## src/rtl/cache_line_transfer_if.sv

```systemverilog
// Bus bundle for cache_line_transfer: command side (cache controller),
// higher-memory requester port and datalines-array port.
//   master : the transfer engine
//   slave  : the environment (controller, higher memory, line storage)
interface cache_line_transfer_if #(
  parameter int XLEN       = 32,
  parameter int LINE_SIZE  = 32,
  parameter int BEAT_WORDS = 1
);
  localparam int WSS = $clog2(LINE_SIZE / 4);
  localparam int DW  = BEAT_WORDS * XLEN;

  // command side
  logic            cmd_valid;
  logic            cmd_ready;
  logic            cmd_writeback;
  logic [XLEN-1:0] cmd_address;
  logic            busy;
  logic            done;
  logic            critical_valid;
  logic [XLEN-1:0] critical_word;
  // higher memory
  logic            hmem_req_valid;
  logic            hmem_req_write;
  logic [XLEN-1:0] hmem_req_address;
  logic [DW-1:0]   hmem_req_store_data;
  logic            hmem_req_fulfilled;
  logic [DW-1:0]   hmem_loaded_data;
  // line storage
  logic [WSS-1:0]  line_word_select;
  logic            line_write;
  logic [DW-1:0]   line_write_data;
  logic [DW-1:0]   line_read_data;

  modport master (
    input  cmd_valid, cmd_writeback, cmd_address,
           hmem_req_fulfilled, hmem_loaded_data, line_read_data,
    output cmd_ready, busy, done, critical_valid, critical_word,
           hmem_req_valid, hmem_req_write, hmem_req_address, hmem_req_store_data,
           line_word_select, line_write, line_write_data
  );

  modport slave (
    output cmd_valid, cmd_writeback, cmd_address,
           hmem_req_fulfilled, hmem_loaded_data, line_read_data,
    input  cmd_ready, busy, done, critical_valid, critical_word,
           hmem_req_valid, hmem_req_write, hmem_req_address, hmem_req_store_data,
           line_word_select, line_write, line_write_data
  );
endinterface

```

## src/rtl/cache_line_transfer.sv

```systemverilog
// Cache line transfer engine: moves one full line between the datalines
// array and higher memory, either as a fill (miss) or a writeback (dirty
// victim). Beats are BEAT_WORDS words wide; with CRITICAL_FIRST the fill
// starts at the beat holding the requested word and wraps, and the requested
// word is flagged on critical_valid as it arrives (early restart).
// Ports:
//   clk   - clock, all state on rising edge
//   reset - asynchronous, active-high; abandons any transfer in flight
//   bus   - cache_line_transfer_if.master (command, hmem, line ports)
module cache_line_transfer #(
  parameter int XLEN           = 32,
  parameter int LINE_SIZE      = 32,
  parameter int BEAT_WORDS     = 1,
  parameter int CRITICAL_FIRST = 1,
  parameter int READ_ONLY      = 0
) (
  input logic clk,
  input logic reset,
  cache_line_transfer_if.master bus
);
  localparam int WSS   = $clog2(LINE_SIZE / 4);
  localparam int BEATS = (LINE_SIZE / 4) / BEAT_WORDS;
  localparam int BSEL  = (BEATS > 1) ? $clog2(BEATS) : 1;
  localparam int OFS   = $clog2(LINE_SIZE);
  localparam int BWB   = $clog2(BEAT_WORDS);

  if (XLEN != 32) begin : g_bad_xlen
    $error("cache_line_transfer: only XLEN=32 is supported");
  end
  if ((LINE_SIZE & (LINE_SIZE - 1)) != 0) begin : g_bad_line
    $error("cache_line_transfer: LINE_SIZE must be a power of 2");
  end
  if ((BEAT_WORDS & (BEAT_WORDS - 1)) != 0 || BEATS < 2) begin : g_bad_beat
    $error("cache_line_transfer: BEAT_WORDS must be a power of 2 leaving at least 2 beats");
  end

  typedef enum logic [1:0] {IDLE, FILL, WRITEBACK, DONE} state_t;

  state_t              state;
  logic [XLEN-OFS-1:0] block;
  logic [WSS-1:0]      crit_word;
  logic [BSEL-1:0]     beat;
  logic [BSEL:0]       remaining;

  logic [WSS-1:0]      cmd_word;
  logic [BSEL-1:0]     start_beat;
  logic [BSEL-1:0]     crit_beat;
  logic [WSS-1:0]      crit_idx;
  logic [WSS-1:0]      word_sel;
  logic                unused_addr_bits;

  assign cmd_word         = bus.cmd_address[OFS-1:2];
  assign unused_addr_bits = ^bus.cmd_address[1:0];
  assign start_beat       = (CRITICAL_FIRST != 0) ? BSEL'(cmd_word >> BWB) : '0;
  assign crit_beat        = BSEL'(crit_word >> BWB);
  assign crit_idx         = crit_word & WSS'(BEAT_WORDS - 1);
  assign word_sel         = WSS'(beat) << BWB;

  // Address, select and store data derive only from registered beat/block,
  // so they stay put across any number of stall cycles.
  assign bus.line_word_select    = word_sel;
  assign bus.hmem_req_address    = {block, word_sel, 2'b00};
  assign bus.hmem_req_store_data = bus.line_read_data;
  assign bus.line_write_data     = bus.hmem_loaded_data;

  // Same-cycle line write and early restart; gated on state so a fulfilled
  // seen outside a transfer (or during reset) has no effect.
  assign bus.line_write     = (state == FILL) && bus.hmem_req_fulfilled;
  assign bus.critical_valid = (state == FILL) && bus.hmem_req_fulfilled && (beat == crit_beat);
  assign bus.critical_word  = bus.critical_valid
                              ? bus.hmem_loaded_data[int'(crit_idx) * XLEN +: XLEN] : '0;

  always_ff @(posedge clk or posedge reset) begin
    if (reset) begin
      state              <= IDLE;
      block              <= '0;
      crit_word          <= '0;
      beat               <= '0;
      remaining          <= '0;
      bus.cmd_ready      <= 1'b1;
      bus.busy           <= 1'b0;
      bus.done           <= 1'b0;
      bus.hmem_req_valid <= 1'b0;
      bus.hmem_req_write <= 1'b0;
    end else begin
      case (state)
        IDLE: begin
          if (bus.cmd_valid) begin
            block         <= bus.cmd_address[XLEN-1:OFS];
            crit_word     <= cmd_word;
            beat          <= start_beat;
            remaining     <= (BSEL+1)'(BEATS);
            bus.cmd_ready <= 1'b0;
            bus.busy      <= 1'b1;
            if (bus.cmd_writeback && READ_ONLY != 0) begin
              // no writeback path: acknowledge without memory traffic
              state    <= DONE;
              bus.done <= 1'b1;
            end else if (bus.cmd_writeback) begin
              state              <= WRITEBACK;
              bus.hmem_req_valid <= 1'b1;
              bus.hmem_req_write <= 1'b1;
            end else begin
              state              <= FILL;
              bus.hmem_req_valid <= 1'b1;
              bus.hmem_req_write <= 1'b0;
            end
          end
        end
        FILL, WRITEBACK: begin
          if (bus.hmem_req_fulfilled) begin
            beat      <= beat + 1'b1;  // power-of-2 beat count wraps naturally
            remaining <= remaining - 1'b1;
            // completion follows the count; the beat index may have wrapped
            if (remaining == (BSEL+1)'(1)) begin
              state              <= DONE;
              bus.done           <= 1'b1;
              bus.hmem_req_valid <= 1'b0;
              bus.hmem_req_write <= 1'b0;
            end
          end
        end
        DONE: begin
          state         <= IDLE;
          bus.done      <= 1'b0;
          bus.busy      <= 1'b0;
          bus.cmd_ready <= 1'b1;
        end
        default: state <= IDLE;
      endcase
    end
  end
endmodule

```

## src/flat_wrapper.sv

```systemverilog
// flat-port wrapper written by rule: the top's interface ports become plain ports
module cache_line_transfer_flat 
#(
  parameter int XLEN           = 32,
  parameter int LINE_SIZE      = 32,
  parameter int BEAT_WORDS     = 1,
  parameter int CRITICAL_FIRST = 1,
  parameter int READ_ONLY      = 0
)
  (clk, reset, bus_cmd_valid, bus_cmd_writeback, bus_cmd_address, bus_hmem_req_fulfilled, bus_hmem_loaded_data, bus_line_read_data, bus_cmd_ready, bus_busy, bus_done, bus_critical_valid, bus_critical_word, bus_hmem_req_valid, bus_hmem_req_write, bus_hmem_req_address, bus_hmem_req_store_data, bus_line_word_select, bus_line_write, bus_line_write_data);
  cache_line_transfer_if #(.XLEN(XLEN), .LINE_SIZE(LINE_SIZE), .BEAT_WORDS(BEAT_WORDS)) bus_i ();
  input logic clk;
  input logic reset;
  input wire logic [$bits(bus_i.cmd_valid)-1:0] bus_cmd_valid;
  input wire logic [$bits(bus_i.cmd_writeback)-1:0] bus_cmd_writeback;
  input wire logic [$bits(bus_i.cmd_address)-1:0] bus_cmd_address;
  input wire logic [$bits(bus_i.hmem_req_fulfilled)-1:0] bus_hmem_req_fulfilled;
  input wire logic [$bits(bus_i.hmem_loaded_data)-1:0] bus_hmem_loaded_data;
  input wire logic [$bits(bus_i.line_read_data)-1:0] bus_line_read_data;
  output wire logic [$bits(bus_i.cmd_ready)-1:0] bus_cmd_ready;
  output wire logic [$bits(bus_i.busy)-1:0] bus_busy;
  output wire logic [$bits(bus_i.done)-1:0] bus_done;
  output wire logic [$bits(bus_i.critical_valid)-1:0] bus_critical_valid;
  output wire logic [$bits(bus_i.critical_word)-1:0] bus_critical_word;
  output wire logic [$bits(bus_i.hmem_req_valid)-1:0] bus_hmem_req_valid;
  output wire logic [$bits(bus_i.hmem_req_write)-1:0] bus_hmem_req_write;
  output wire logic [$bits(bus_i.hmem_req_address)-1:0] bus_hmem_req_address;
  output wire logic [$bits(bus_i.hmem_req_store_data)-1:0] bus_hmem_req_store_data;
  output wire logic [$bits(bus_i.line_word_select)-1:0] bus_line_word_select;
  output wire logic [$bits(bus_i.line_write)-1:0] bus_line_write;
  output wire logic [$bits(bus_i.line_write_data)-1:0] bus_line_write_data;
  assign bus_i.cmd_valid = bus_cmd_valid;
  assign bus_i.cmd_writeback = bus_cmd_writeback;
  assign bus_i.cmd_address = bus_cmd_address;
  assign bus_i.hmem_req_fulfilled = bus_hmem_req_fulfilled;
  assign bus_i.hmem_loaded_data = bus_hmem_loaded_data;
  assign bus_i.line_read_data = bus_line_read_data;
  assign bus_cmd_ready = bus_i.cmd_ready;
  assign bus_busy = bus_i.busy;
  assign bus_done = bus_i.done;
  assign bus_critical_valid = bus_i.critical_valid;
  assign bus_critical_word = bus_i.critical_word;
  assign bus_hmem_req_valid = bus_i.hmem_req_valid;
  assign bus_hmem_req_write = bus_i.hmem_req_write;
  assign bus_hmem_req_address = bus_i.hmem_req_address;
  assign bus_hmem_req_store_data = bus_i.hmem_req_store_data;
  assign bus_line_word_select = bus_i.line_word_select;
  assign bus_line_write = bus_i.line_write;
  assign bus_line_write_data = bus_i.line_write_data;
  cache_line_transfer #(.XLEN(XLEN), .LINE_SIZE(LINE_SIZE), .BEAT_WORDS(BEAT_WORDS), .CRITICAL_FIRST(CRITICAL_FIRST), .READ_ONLY(READ_ONLY)) u_core (.clk(clk), .reset(reset), .bus(bus_i));
endmodule
```

## config.mk

```make
export PLATFORM = asap7
export DESIGN_NAME = cache_line_transfer_flat
export DESIGN_NICKNAME = d
export VERILOG_FILES = /design/src/rtl/cache_line_transfer_if.sv /design/src/rtl/cache_line_transfer.sv /design/src/flat_wrapper.sv
export SDC_FILE = /design/constraint.sdc
export NUM_CORES = 1
export LEC_CHECK = 0
export ABC_AREA = 1
export BUFFER_PORTS_ARGS = -buffer_cell BUFx2_ASAP7_75t_R
export CAP_MARGIN = 20
export CORE_MARGIN = 1.5
export CORE_UTILIZATION = 43
export CORNER = BC
export CTS_CLUSTER_SIZE = 20
export DETAILED_ROUTE_END_ITERATION = 8
export MAX_ROUTING_LAYER = M5
export PLACE_DENSITY = 0.92
export SLEW_MARGIN = 10
export SYNTH_ARGS = -nofsm -noshare
export SYNTH_HDL_FRONTEND = slang
export SYNTH_SLANG_ARGS = --single-unit
```

## constraint.sdc

```tcl
# times in ps, capacitances in fF
create_clock -name clk -period 210 [get_ports clk]
set_clock_uncertainty 20 [all_clocks]
set_input_delay 10.5 -clock clk [delete_from_list [all_inputs] [get_ports clk]]
set_output_delay 10.5 -clock clk [all_outputs]
set_load 5 [all_outputs]
```

==> flow_summary.yaml, run 1 <==
run_status:
  status: "complete, but fails checks"
  violations: "setup timing"
global_routing:
  grt_start_max_net_pins: 31
  grt_pass1_wl_um: 2020
  grt_pass1_vias: 4011
  grt_usage: 0.125
  overflow: 0
cells_and_area:
  final_nets: 737
  area_growth_pct: 67.8
  multi_input_area_um2: 17.8
  regArea_um2: 16.7
  layout-drive-gt1-share: 0.617
  insertedDiodeCount: 0
  postLayoutCellArea_um2: 68.4
  nFillCells: 373
die:
  die-height_um: 12.7
  die_w_um: 12.7
  start_util: 0.444
  ioPinCount: 239
  fp-row-count: 35
  die-area_um2: 162
  core_um2: 91.9
clock_network:
  cts_tree: "built"
  cts_max_path_buffers: 2
  clock-sinks: 44
  htree_levels: 2
  clock_latency_ps: 42
  cts_root_buf: "BUFx2"
  clk_pin_slew_ps: 33
  cts_buffers: 5
critical_path:
  cp-endpoint: "bus_critical_word[2]"
  cp-start-kind: "flip-flop"
  arrival_ps: 202
  worstReg2RegStart: "u_core.state[0]"
  startpoint: "u_core.crit_beat[0]"
  critical_path_class: "flip-flop to primary output"
  reg2reg_to: "u_core.block[1]"
  critPathMaxFanout: 8
  cp_data_required_time_ps: 180
  end_kind: "primary output"
  r2r_cells: 7
  rrSetupSlack_ps: 3
min_path:
  hold_depth: 0
  hp-class: "input pin to primary output"
sta:
  rsz0062_at_grt: "true"
  slew_headroom: 0.778
  holdWs_ps: 1.10
  finalCritPeriodShare: 1.11
  finalSetupViolCount: 33
  tightest_slew_ps: 71.1
  maxSlewViolCount: 0
  hold_viol: 0
  period_needed_ps: 232
  timing.fmax_mhz: 4310
  layout_setup_ws_ps: -22.1
detailed_routing:
  drt_iter0_drc: 40
  drcViolationCount: 0
  ant_nets: 0
  wire_per_inst_um: 2.01
  avgViaCountPerCell: 5.78
  firstDrtPassIters: 4
  wl_um: 1420
  vias: 4089
synthesis:
  yosys.area.top_type: "DFFASRHQNx1"
  yosys.area.top_type_share: 0.409
  synthDistinctLibCells: 21
  synthesis.area_um2: 40.8
  ys_seq_elements: 44
  synth_warnings: 1
  yosysSeqAreaShare: 0.409
  synth_top_cells_by_area: "DFFASRHQNx1 41%, BUFx2 14%, NOR2x1 9.4%"
  synth.avg_cell_area_um2: 0.121
  syn_inst: 336
place:
  placed_area_um2: 52.2
  place.gp.congestion: 0.609
  place_ws_ps: 18.0
  hpwl_um: 903
  io_buffers: 170
power_and_ir_drop:
  finalPower_uw: 2640
  swShare: 0.458
  p_leak_uw: 0.0411
  combPwrFrac: 0.688
  p_sw_uw: 1210
  pwr-share-seq: 0.251
  p_per_area_nw_per_um2: 38700
  ir_worst_vdd_mv: 11.4
  p_int_uw: 1430
  pwr-share-clk: 0.061
run:
  drv_cap: 0
## placed cells by master, fill, tap and decap left out, types with 2 or more instances in the layout
cell,netlist,layout
BUFx3,2,19
TIELOx1,1,2
XOR2x2,3,3
AND2x4,0,28
BUFx2,76,276
XNOR2x2,5,5
AOI21x1,4,4
TIEHIx1,1,44
AO21x1,34,34
BUFx6f,3,40
INVx1,45,44
NAND3x1,3,3
AND2x2,37,9
NAND2x2,1,4
NOR2x2,0,2
NOR2x1,44,42
OAI21x1,12,12
NAND2x1,17,14
DFFASRHQNx1,44,44
## cells by family after synthesis
logic type	synth area share
compound gates	0.125
xor+xnor	0.0315
buf+inv	0.199
flops	0.409
other cells	0.00215
simple gates	0.233
## power by group through the flow
stage / Sequential, uW / Clock, uW / Combinational (uW)
2_1_floorplan: 660 / 0 / 1170
3_3_place_gp: 665 / 0 / 1410
3_5_place_dp: 669 / 0 / 1420
4_1_cts: 658 / 159 / 1710
5_1_grt: 674 / 167 / 1880
6_report: 665 / 160 / 1820
## repair_timing
| item | CTS | global route |
|---|---|---|
| endpoints found under the hold margin | 88 | 20 |
| hold buffers | 114 | 20 |
| pin swaps | 19 | 17 |
| resized for setup | 131 | 11 |
| gates cloned | 4 | 0 |
| setup buffers | 4 | 7 |
| setup endpoints to repair | 33 | 51 |
## worst max-delay path, stage by stage, from the launching register on
cell and delay [ps]:
DFFASRHQNx1 51, XNOR2x2 30, NAND2x2 9, NOR2x2 16, BUFx6f 20, AND2x2 17, BUFx6f 14
## synthesized netlist by cell type
master,number
AND3x4,1
OAI22x1,1
OR2x2,1
NAND3x1,3
BUFx6f,3
NAND2x2,1
BUFx2,76
NAND2x1,17
OAI21x1,12
OA21x2,1
TIELOx1,1
XOR2x2,3
AOI21x1,4
INVx1,45
DFFASRHQNx1,44
BUFx3,2
AND2x2,37
TIEHIx1,1
AO21x1,34
XNOR2x2,5
NOR2x1,44
## routing by layer
metal  global-route usage  wire length (um)
M5                 0.0517               142
M2                  0.167               413
M3                  0.205               710
M6                      -                 0
M4                 0.0472               159
M7                      -                 0
## sequential cells by signal, summed over array words and instances (netlist names)
signal,count
u_core.block,27
u_core.remaining,4
u_core.bus.line_word_select,3
u_core.crit_beat,3
u_core.state,2
u_core.bus.busy,1
u_core.bus.cmd_ready,1
u_core.bus.done,1
u_core.bus.hmem_req_valid,1
u_core.bus.hmem_req_write,1
## worst min path at each step
| stage | start | slack [ps] | to |
|---|---|---|---|
| after floorplan | bus_cmd_address[5] | -7 | u_core.block[0] |
| after global placement | bus_line_read_data[0] | 1 | bus_hmem_req_store_data[0] |
| after detailed placement | bus_line_read_data[0] | 1 | bus_hmem_req_store_data[0] |
| after CTS | bus_cmd_address[28] | -7 | u_core.block[23] |
| after global routing | bus_line_read_data[28] | 1 | bus_hmem_req_store_data[28] |
| final | bus_line_read_data[12] | 1 | bus_hmem_req_store_data[12] |
## per-stage QoR
| stage | cells | TNS [ps] | utilization |
|---|---|---|---|
| 2_1_floorplan | 380 | 0 | - |
| 3_3_place_gp | 550 | 0 | 0.568 |
| 3_5_place_dp | 550 | 0 | 0.568 |
| 4_1_cts | 680 | -559 | 0.715 |
| 5_1_grt | 707 | -891 | 0.744 |
| 6_report | 707 | -672 | 0.744 |
## area by class of cell
cell class | instances | share of cell area
clock buffers | 5 | 0.00533
repair buffers | 330 | 0.399
flip-flops and latches | 44 | 0.244
clock inverters | 3 | 0.00384
tie cells | 46 | 0.0294
well taps | 70 | 0.0299
multi-input cells | 164 | 0.260
inverters | 45 | 0.0290
No activity file was read; power rests on OpenSTA's default activity.
==> inputs of run 2 (changes only) <==
==> constraint.sdc (replaced) <==
# times in ps, capacitances in fF
create_clock -name clk -period 210 [get_ports clk]
set_clock_uncertainty 20 [all_clocks]
set_input_delay 31.5 -clock clk [delete_from_list [all_inputs] [get_ports clk]]
set_output_delay 31.5 -clock clk [all_outputs]
set_load 5 [all_outputs]
==> flow_summary.yaml, run 2 (synthesis results as in run 1) <==
cells_and_area:
  layout-drive-gt1-share: 0.563
  regArea_um2: 16.7
  largest_register_ff_count: 27
  multi_input_area_um2: 17.7
  layout_commonest_cell: "BUFx2"
  top_regs: "u_core.block (27), u_core.remaining (4)"
  final_nets: 663
  top_register: "u_core.block"
  nFillCells: 363
  final_cell_mix: "207 x BUFx2, 45 x INVx1, 44 x DFFASRHQNx1, 44 x TIEHIx1, 42 x NOR2x1"
  insertedDiodeCount: 0
  area_growth_pct: 54.3
run_status:
  violations: "setup timing"
  status: "complete, but fails checks"
place:
  place_ws_ps: 3.50
  place.gp.congestion: 0.636
  hpwl_um: 932
  io_buffers: 170
critical_path:
  critPathMaxFanout: 8
  worst_path_max_delay_cell: "DFFASRHQNx1"
  cp_data_required_time_ps: 159
  arrival_ps: 199
  cp-start-kind: "flip-flop"
  end_kind: "primary output"
  max_stage_delay_ps: 47
  critical_path_class: "flip-flop to primary output"
  path_cells: "INVx1, AND3x4, NAND2x2, NOR2x2, BUFx6f, AND2x4, BUFx6f"
  worst_path_most_repeated_cell: "BUFx6f"
die:
  ioPinCount: 239
  core_um2: 91.9
  die-height_um: 12.7
  fp-row-count: 35
  die_w_um: 12.7
  start_util: 0.444
  die-area_um2: 162
detailed_routing:
  ant_nets: 0
  wl_um: 1310
  avgViaCountPerCell: 5.88
  wire_per_inst_um: 2.06
  drt_iter0_drc: 53
  drcViolationCount: 0
  firstDrtPassIters: 4
  vias: 3721
sta:
  tightest_slew_ps: 92.9
  fin_setup_tns_ps: -1292
  period_needed_ps: 251
  holdWs_ps: 3.79
  slew_headroom: 0.710
  layout_setup_ws_ps: -41.0
  timing.fmax_mhz: 3980
  finalSetupViolCount: 33
  maxSlewViolCount: 0
  hold_viol: 0
  rsz0062_at_grt: "true"
  finalCritPeriodShare: 1.20
clock_network:
  cts_buffers: 5
  clock_latency_ps: 40
  cts_root_buf: "BUFx2"
  clk_pin_slew_ps: 31
  clock-sinks: 44
  cts_tree: "built"
  cts_max_path_buffers: 2
  htree_levels: 2
run:
  drv_cap: 0
global_routing:
  grt_pass1_vias: 3855
  grt_pass1_wl_um: 1940
  overflow: 0
  grt_usage: 0.123
  grt_start_max_net_pins: 33
power_and_ir_drop:
  p_leak_uw: 0.0377
  p_per_area_nw_per_um2: 38300
  ir_worst_vdd_mv: 9.74
min_path:
  hp-class: "input pin to flip-flop"
## run 2: cell type report
| type | instances | share of cell area |
|---|---|---|
| Timing Repair Buffer | 256 | 0.346 |
| Multi-Input combinational cell | 164 | 0.282 |
| Sequential cell | 44 | 0.265 |
| Tap cell | 70 | 0.0325 |
| Tie cell | 46 | 0.0320 |
| Inverter | 45 | 0.0313 |
| Clock buffer | 7 | 0.00974 |
| Clock inverter | 1 | 0.00139 |
## run 2: what timing repair did
| action | 4_1_cts | 5_1_grt |
|---|---|---|
| pin swaps | 15 | 19 |
| setup buffers | 1 | 0 |
| resized for setup | 119 | 13 |
| endpoints found under the hold margin | 44 | 0 |
| cloned | 3 | 0 |
| hold buffers | 64 | 0 |
| endpoints found under the setup margin | 33 | 33 |
## run 2: final timing paths
path                                           startpoint                             end  slack [ps]  cells past startpoint
worst min register to register  u_core.bus.hmem_req_valid       u_core.bus.hmem_req_valid          20                      1
worst max register to register            u_core.state[1]  u_core.bus.line_word_select[1]           4                      5
worst max-delay path                      u_core.state[0]           bus_critical_word[21]         -41                      7
worst min-delay path                  bus_cmd_address[27]                u_core.block[22]           4                      4
max in group asynchronous                           reset                 u_core.block[0]          99                      5
min in group asynchronous                           reset       u_core.bus.hmem_req_write          11                      4
## run 2: routing by layer
metal  routed length (um)  global-route usage
M7                      0                   -
M6                      0                   -
M5                    171              0.0705
M4                    140              0.0386
M3                    633               0.195
M2                    362               0.159
## run 2: where the power goes
group / total, uW / switching (uW) / internal (uW)
combinational: 1580 / 901 / 675
sequential: 664 / 126 / 538
clock: 166 / 103 / 63.0
total: 2410 / 1130 / 1280
## run 2: through the flow
| step | instance area (um2) | total power [uW] | util | instances |
|---|---|---|---|---|
| after detailed placement | 53.0 | 2120 | 0.577 | 557 |
| after CTS | 62.1 | 2370 | 0.677 | 633 |
| after global placement | 53.0 | 2090 | 0.577 | 557 |
| final | 62.9 | 2410 | 0.684 | 633 |
| after global routing | 62.9 | 2480 | 0.684 | 633 |
| after floorplan | 42.9 | 1830 | - | 380 |
## run 2: worst max-delay path: cells and delay by family (launching register included)
kind          cells  cell delay (ps)
simple gates      4               61
buf+inv           3               46
flops             1               47
==> inputs of run 3 (changes only) <==
--- a/config.mk
+++ b/config.mk
@@ -5,7 +5,6 @@
 export SDC_FILE = /design/constraint.sdc
 export NUM_CORES = 1
 export LEC_CHECK = 0
-export ABC_AREA = 1
 export BUFFER_PORTS_ARGS = -buffer_cell BUFx2_ASAP7_75t_R
 export CAP_MARGIN = 20
 export CORE_MARGIN = 1.5
==> flow_summary.yaml, run 3 <==
place:
  place.gp.congestion: 0.578
  io_buffers: 170
  dp_cells: 544
  hpwl_um: 913
die:
  core_um2: 91.3
  ioPinCount: 239
  start_util: 0.443
  die-height_um: 12.7
  die-area_um2: 161
  fp-row-count: 35
  die_w_um: 12.7
clock_network:
  clock-sinks: 44
  cts_max_path_buffers: 2
  cts_tree: "built"
  htree_levels: 2
  cts_root_buf: "BUFx2"
  clk_pin_slew_ps: 31
  clock_latency_ps: 40
  cts_buffers: 5
power_and_ir_drop:
  p_sw_uw: 902
  pwr-share-seq: 0.294
  combPwrFrac: 0.633
  swShare: 0.427
  pwr-share-clk: 0.074
  p_leak_uw: 0.0379
  p_per_area_nw_per_um2: 35200
  ir_worst_vdd_mv: 9.16
  p_int_uw: 1210
critical_path:
  end_kind: "primary output"
  cp_data_required_time_ps: 159
  arrival_ps: 208
  critPathMaxFanout: 20
  r2r_cells: 5
  critical_path_class: "flip-flop to primary output"
  startpoint: "u_core.state[0]"
  rrSetupSlack_ps: 4
  cp-start-kind: "flip-flop"
  worstReg2RegStart: "u_core.state[1]"
  reg2reg_to: "u_core.remaining[2]"
min_path:
  hp-class: "input pin to flip-flop"
  hold_start: "bus_cmd_address[25]"
  whs_endpoint: "u_core.block[20]"
  hold_depth: 4
sta:
  period_needed_ps: 260
  slew_headroom: 0.757
  tightest_slew_ps: 77.9
  hold_viol: 0
  timing.fmax_mhz: 3850
  finalCritPeriodShare: 1.24
  finalSetupViolCount: 33
  layout_setup_ws_ps: -49.8
  rsz0062_at_grt: "true"
  maxSlewViolCount: 0
detailed_routing:
  drt_iter0_drc: 33
  ant_nets: 0
  firstDrtPassIters: 6
  avgViaCountPerCell: 5.85
  wl_um: 1160
  wire_per_inst_um: 1.97
  drcViolationCount: 0
  vias: 3449
synthesis:
  ys.flop_type: "DFFASRHQNx1"
  synth.avg_cell_area_um2: 0.125
  yosysMostFrequentCell: "BUFx2"
  syn_inst: 323
  synthDistinctLibCells: 33
  synth_top_cells_by_area: "DFFASRHQNx1 41%, BUFx2 14%, AND2x2 8.2%"
  yosys.area.top_type_share: 0.412
  ys_async_sr_fraction: 1.00
  ys_seq_elements: 44
  synth_warnings: 1
  yosysSeqAreaShare: 0.412
  yosys.area.top_type: "DFFASRHQNx1"
  synth.top_cells.by_count: "77 x BUFx2, 44 x DFFASRHQNx1, 43 x INVx1, 38 x AND2x2, 32 x OA21x2"
  synthesis.area_um2: 40.4
cells_and_area:
  top_regs: "u_core.block (27), u_core.remaining (4)"
  area_growth_pct: 48.4
  final_nets: 620
  instances_no_fill: 590
  final_cell_mix: "179 x BUFx2, 44 x DFFASRHQNx1, 44 x TIEHIx1, 42 x INVx1, 33 x BUFx6f"
  final_util: 0.657
  layout_commonest_cell: "BUFx2"
  top_register: "u_core.block"
  insertedDiodeCount: 0
  layout-drive-gt1-share: 0.667
  largest_register_ff_count: 27
global_routing:
  overflow: 0
  grt_usage: 0.110
  grt_pass1_wl_um: 1770
  grt_pass1_vias: 3368
  grt_start_max_net_pins: 28
run:
  drv_cap: 0
run_status:
  violations: "setup timing"
  status: "complete, but fails checks"
-- run 3: cell types whose count changed after synthesis, sizes merged, moves of 10 or more --
cell,previous run,this run
AO21,34,9
NAND2,18,4
NOR2,44,3
OA21,1,32
OAI21,12,2
OR2,1,29
-- run 3: routing by layer --
metal / up-vias / routed length, um / global-route usage
M1: 1280 / - / -
M2: 1748 / 430 / 0.190
M3: 317 / 492 / 0.154
M4: 104 / 178 / 0.0421
M5: 0 / 61 / 0.0300
M6: 0 / 0 / -
M7: - / 0 / -
-- run 3: power by group through the flow --
stage | logic [uW] | registers [uW] | clock network [uW]
3_5_place_dp | 1290 | 632 | 0
3_3_place_gp | 1280 | 628 | 0
2_1_floorplan | 1030 | 630 | 0
5_1_grt | 1390 | 628 | 165
4_1_cts | 1330 | 621 | 159
6_report | 1340 | 621 | 155
-- run 3: cell type report --
| cell class | count | area [um2] |
|---|---|---|
| multi-input cells | 152 | 17.3 |
| clock inverters | 2 | 0.190 |
| inverters | 43 | 1.90 |
| repair buffers | 227 | 19.5 |
| tie cells | 46 | 2.01 |
| clock buffers | 6 | 0.437 |
| flip-flops and latches | 44 | 16.7 |
| well taps | 70 | 2.04 |
| fillers | 421 | 31.3 |
-- run 3: worst max-delay path by stage --
stage | end | slack, ps | cells after the start
global route | bus_critical_word[31] | -56 | 6
finish | bus_critical_word[2] | -50 | 6
global placement | bus_critical_word[10] | -5 | 6
CTS | bus_critical_word[0] | -52 | 6
floorplan | bus_critical_word[21] | -5 | 5
detailed placement | bus_critical_word[2] | -6 | 6
-- run 3: logic make-up (layout without fill, tap and decap cells) --
| logic type | Yosys count | in the layout | synth area share |
|---|---|---|---|
| compound gates | 58 | 58 | 0.163 |
| xor+xnor | 5 | 5 | 0.0198 |
| fa+ha+maj | 1 | 1 | 0.00324 |
| buf+inv | 125 | 278 | 0.200 |
| flops | 44 | 44 | 0.412 |
| other cells | 2 | 46 | 0.00216 |
| simple gates | 88 | 88 | 0.199 |
-- run 3: repair_timing --
| action | 4_1_cts | 5_1_grt |
|---|---|---|
| setup endpoints to repair | 33 | 34 |
| cloned | 0 | 1 |
| setup buffers | 0 | 1 |
| endpoints found under the hold margin | 43 | 0 |
| resized for setup | 94 | 5 |
| hold buffers | 36 | 0 |
| pin swaps | 0 | 1 |
-- run 3: critical path, cell delays in order, from the launching register on --
cell and delay, ps:
DFFASRHQNx1 50, INVx2 10, AND3x4 21, AND4x2 32, BUFx12f 20, AND2x4 16
BUFx6f 13
-- run 3: metrics by stage --
step / setup TNS, ps / hold WS, ps / power (uW) / setup WS (ps) / area [um2]
floorplan: -91.1 / 16.4 / 1660 / -4.85 / 44.2
global placement: -58.0 / 18.4 / 1910 / -4.50 / 54.1
detailed placement: -80.0 / 20.0 / 1920 / -5.63 / 54.1
CTS: -1542 / 2.69 / 2110 / -52.2 / 59.7
global route: -1739 / 1.81 / 2180 / -55.7 / 60.0
finish: -1528 / 3.69 / 2110 / -49.8 / 60.0
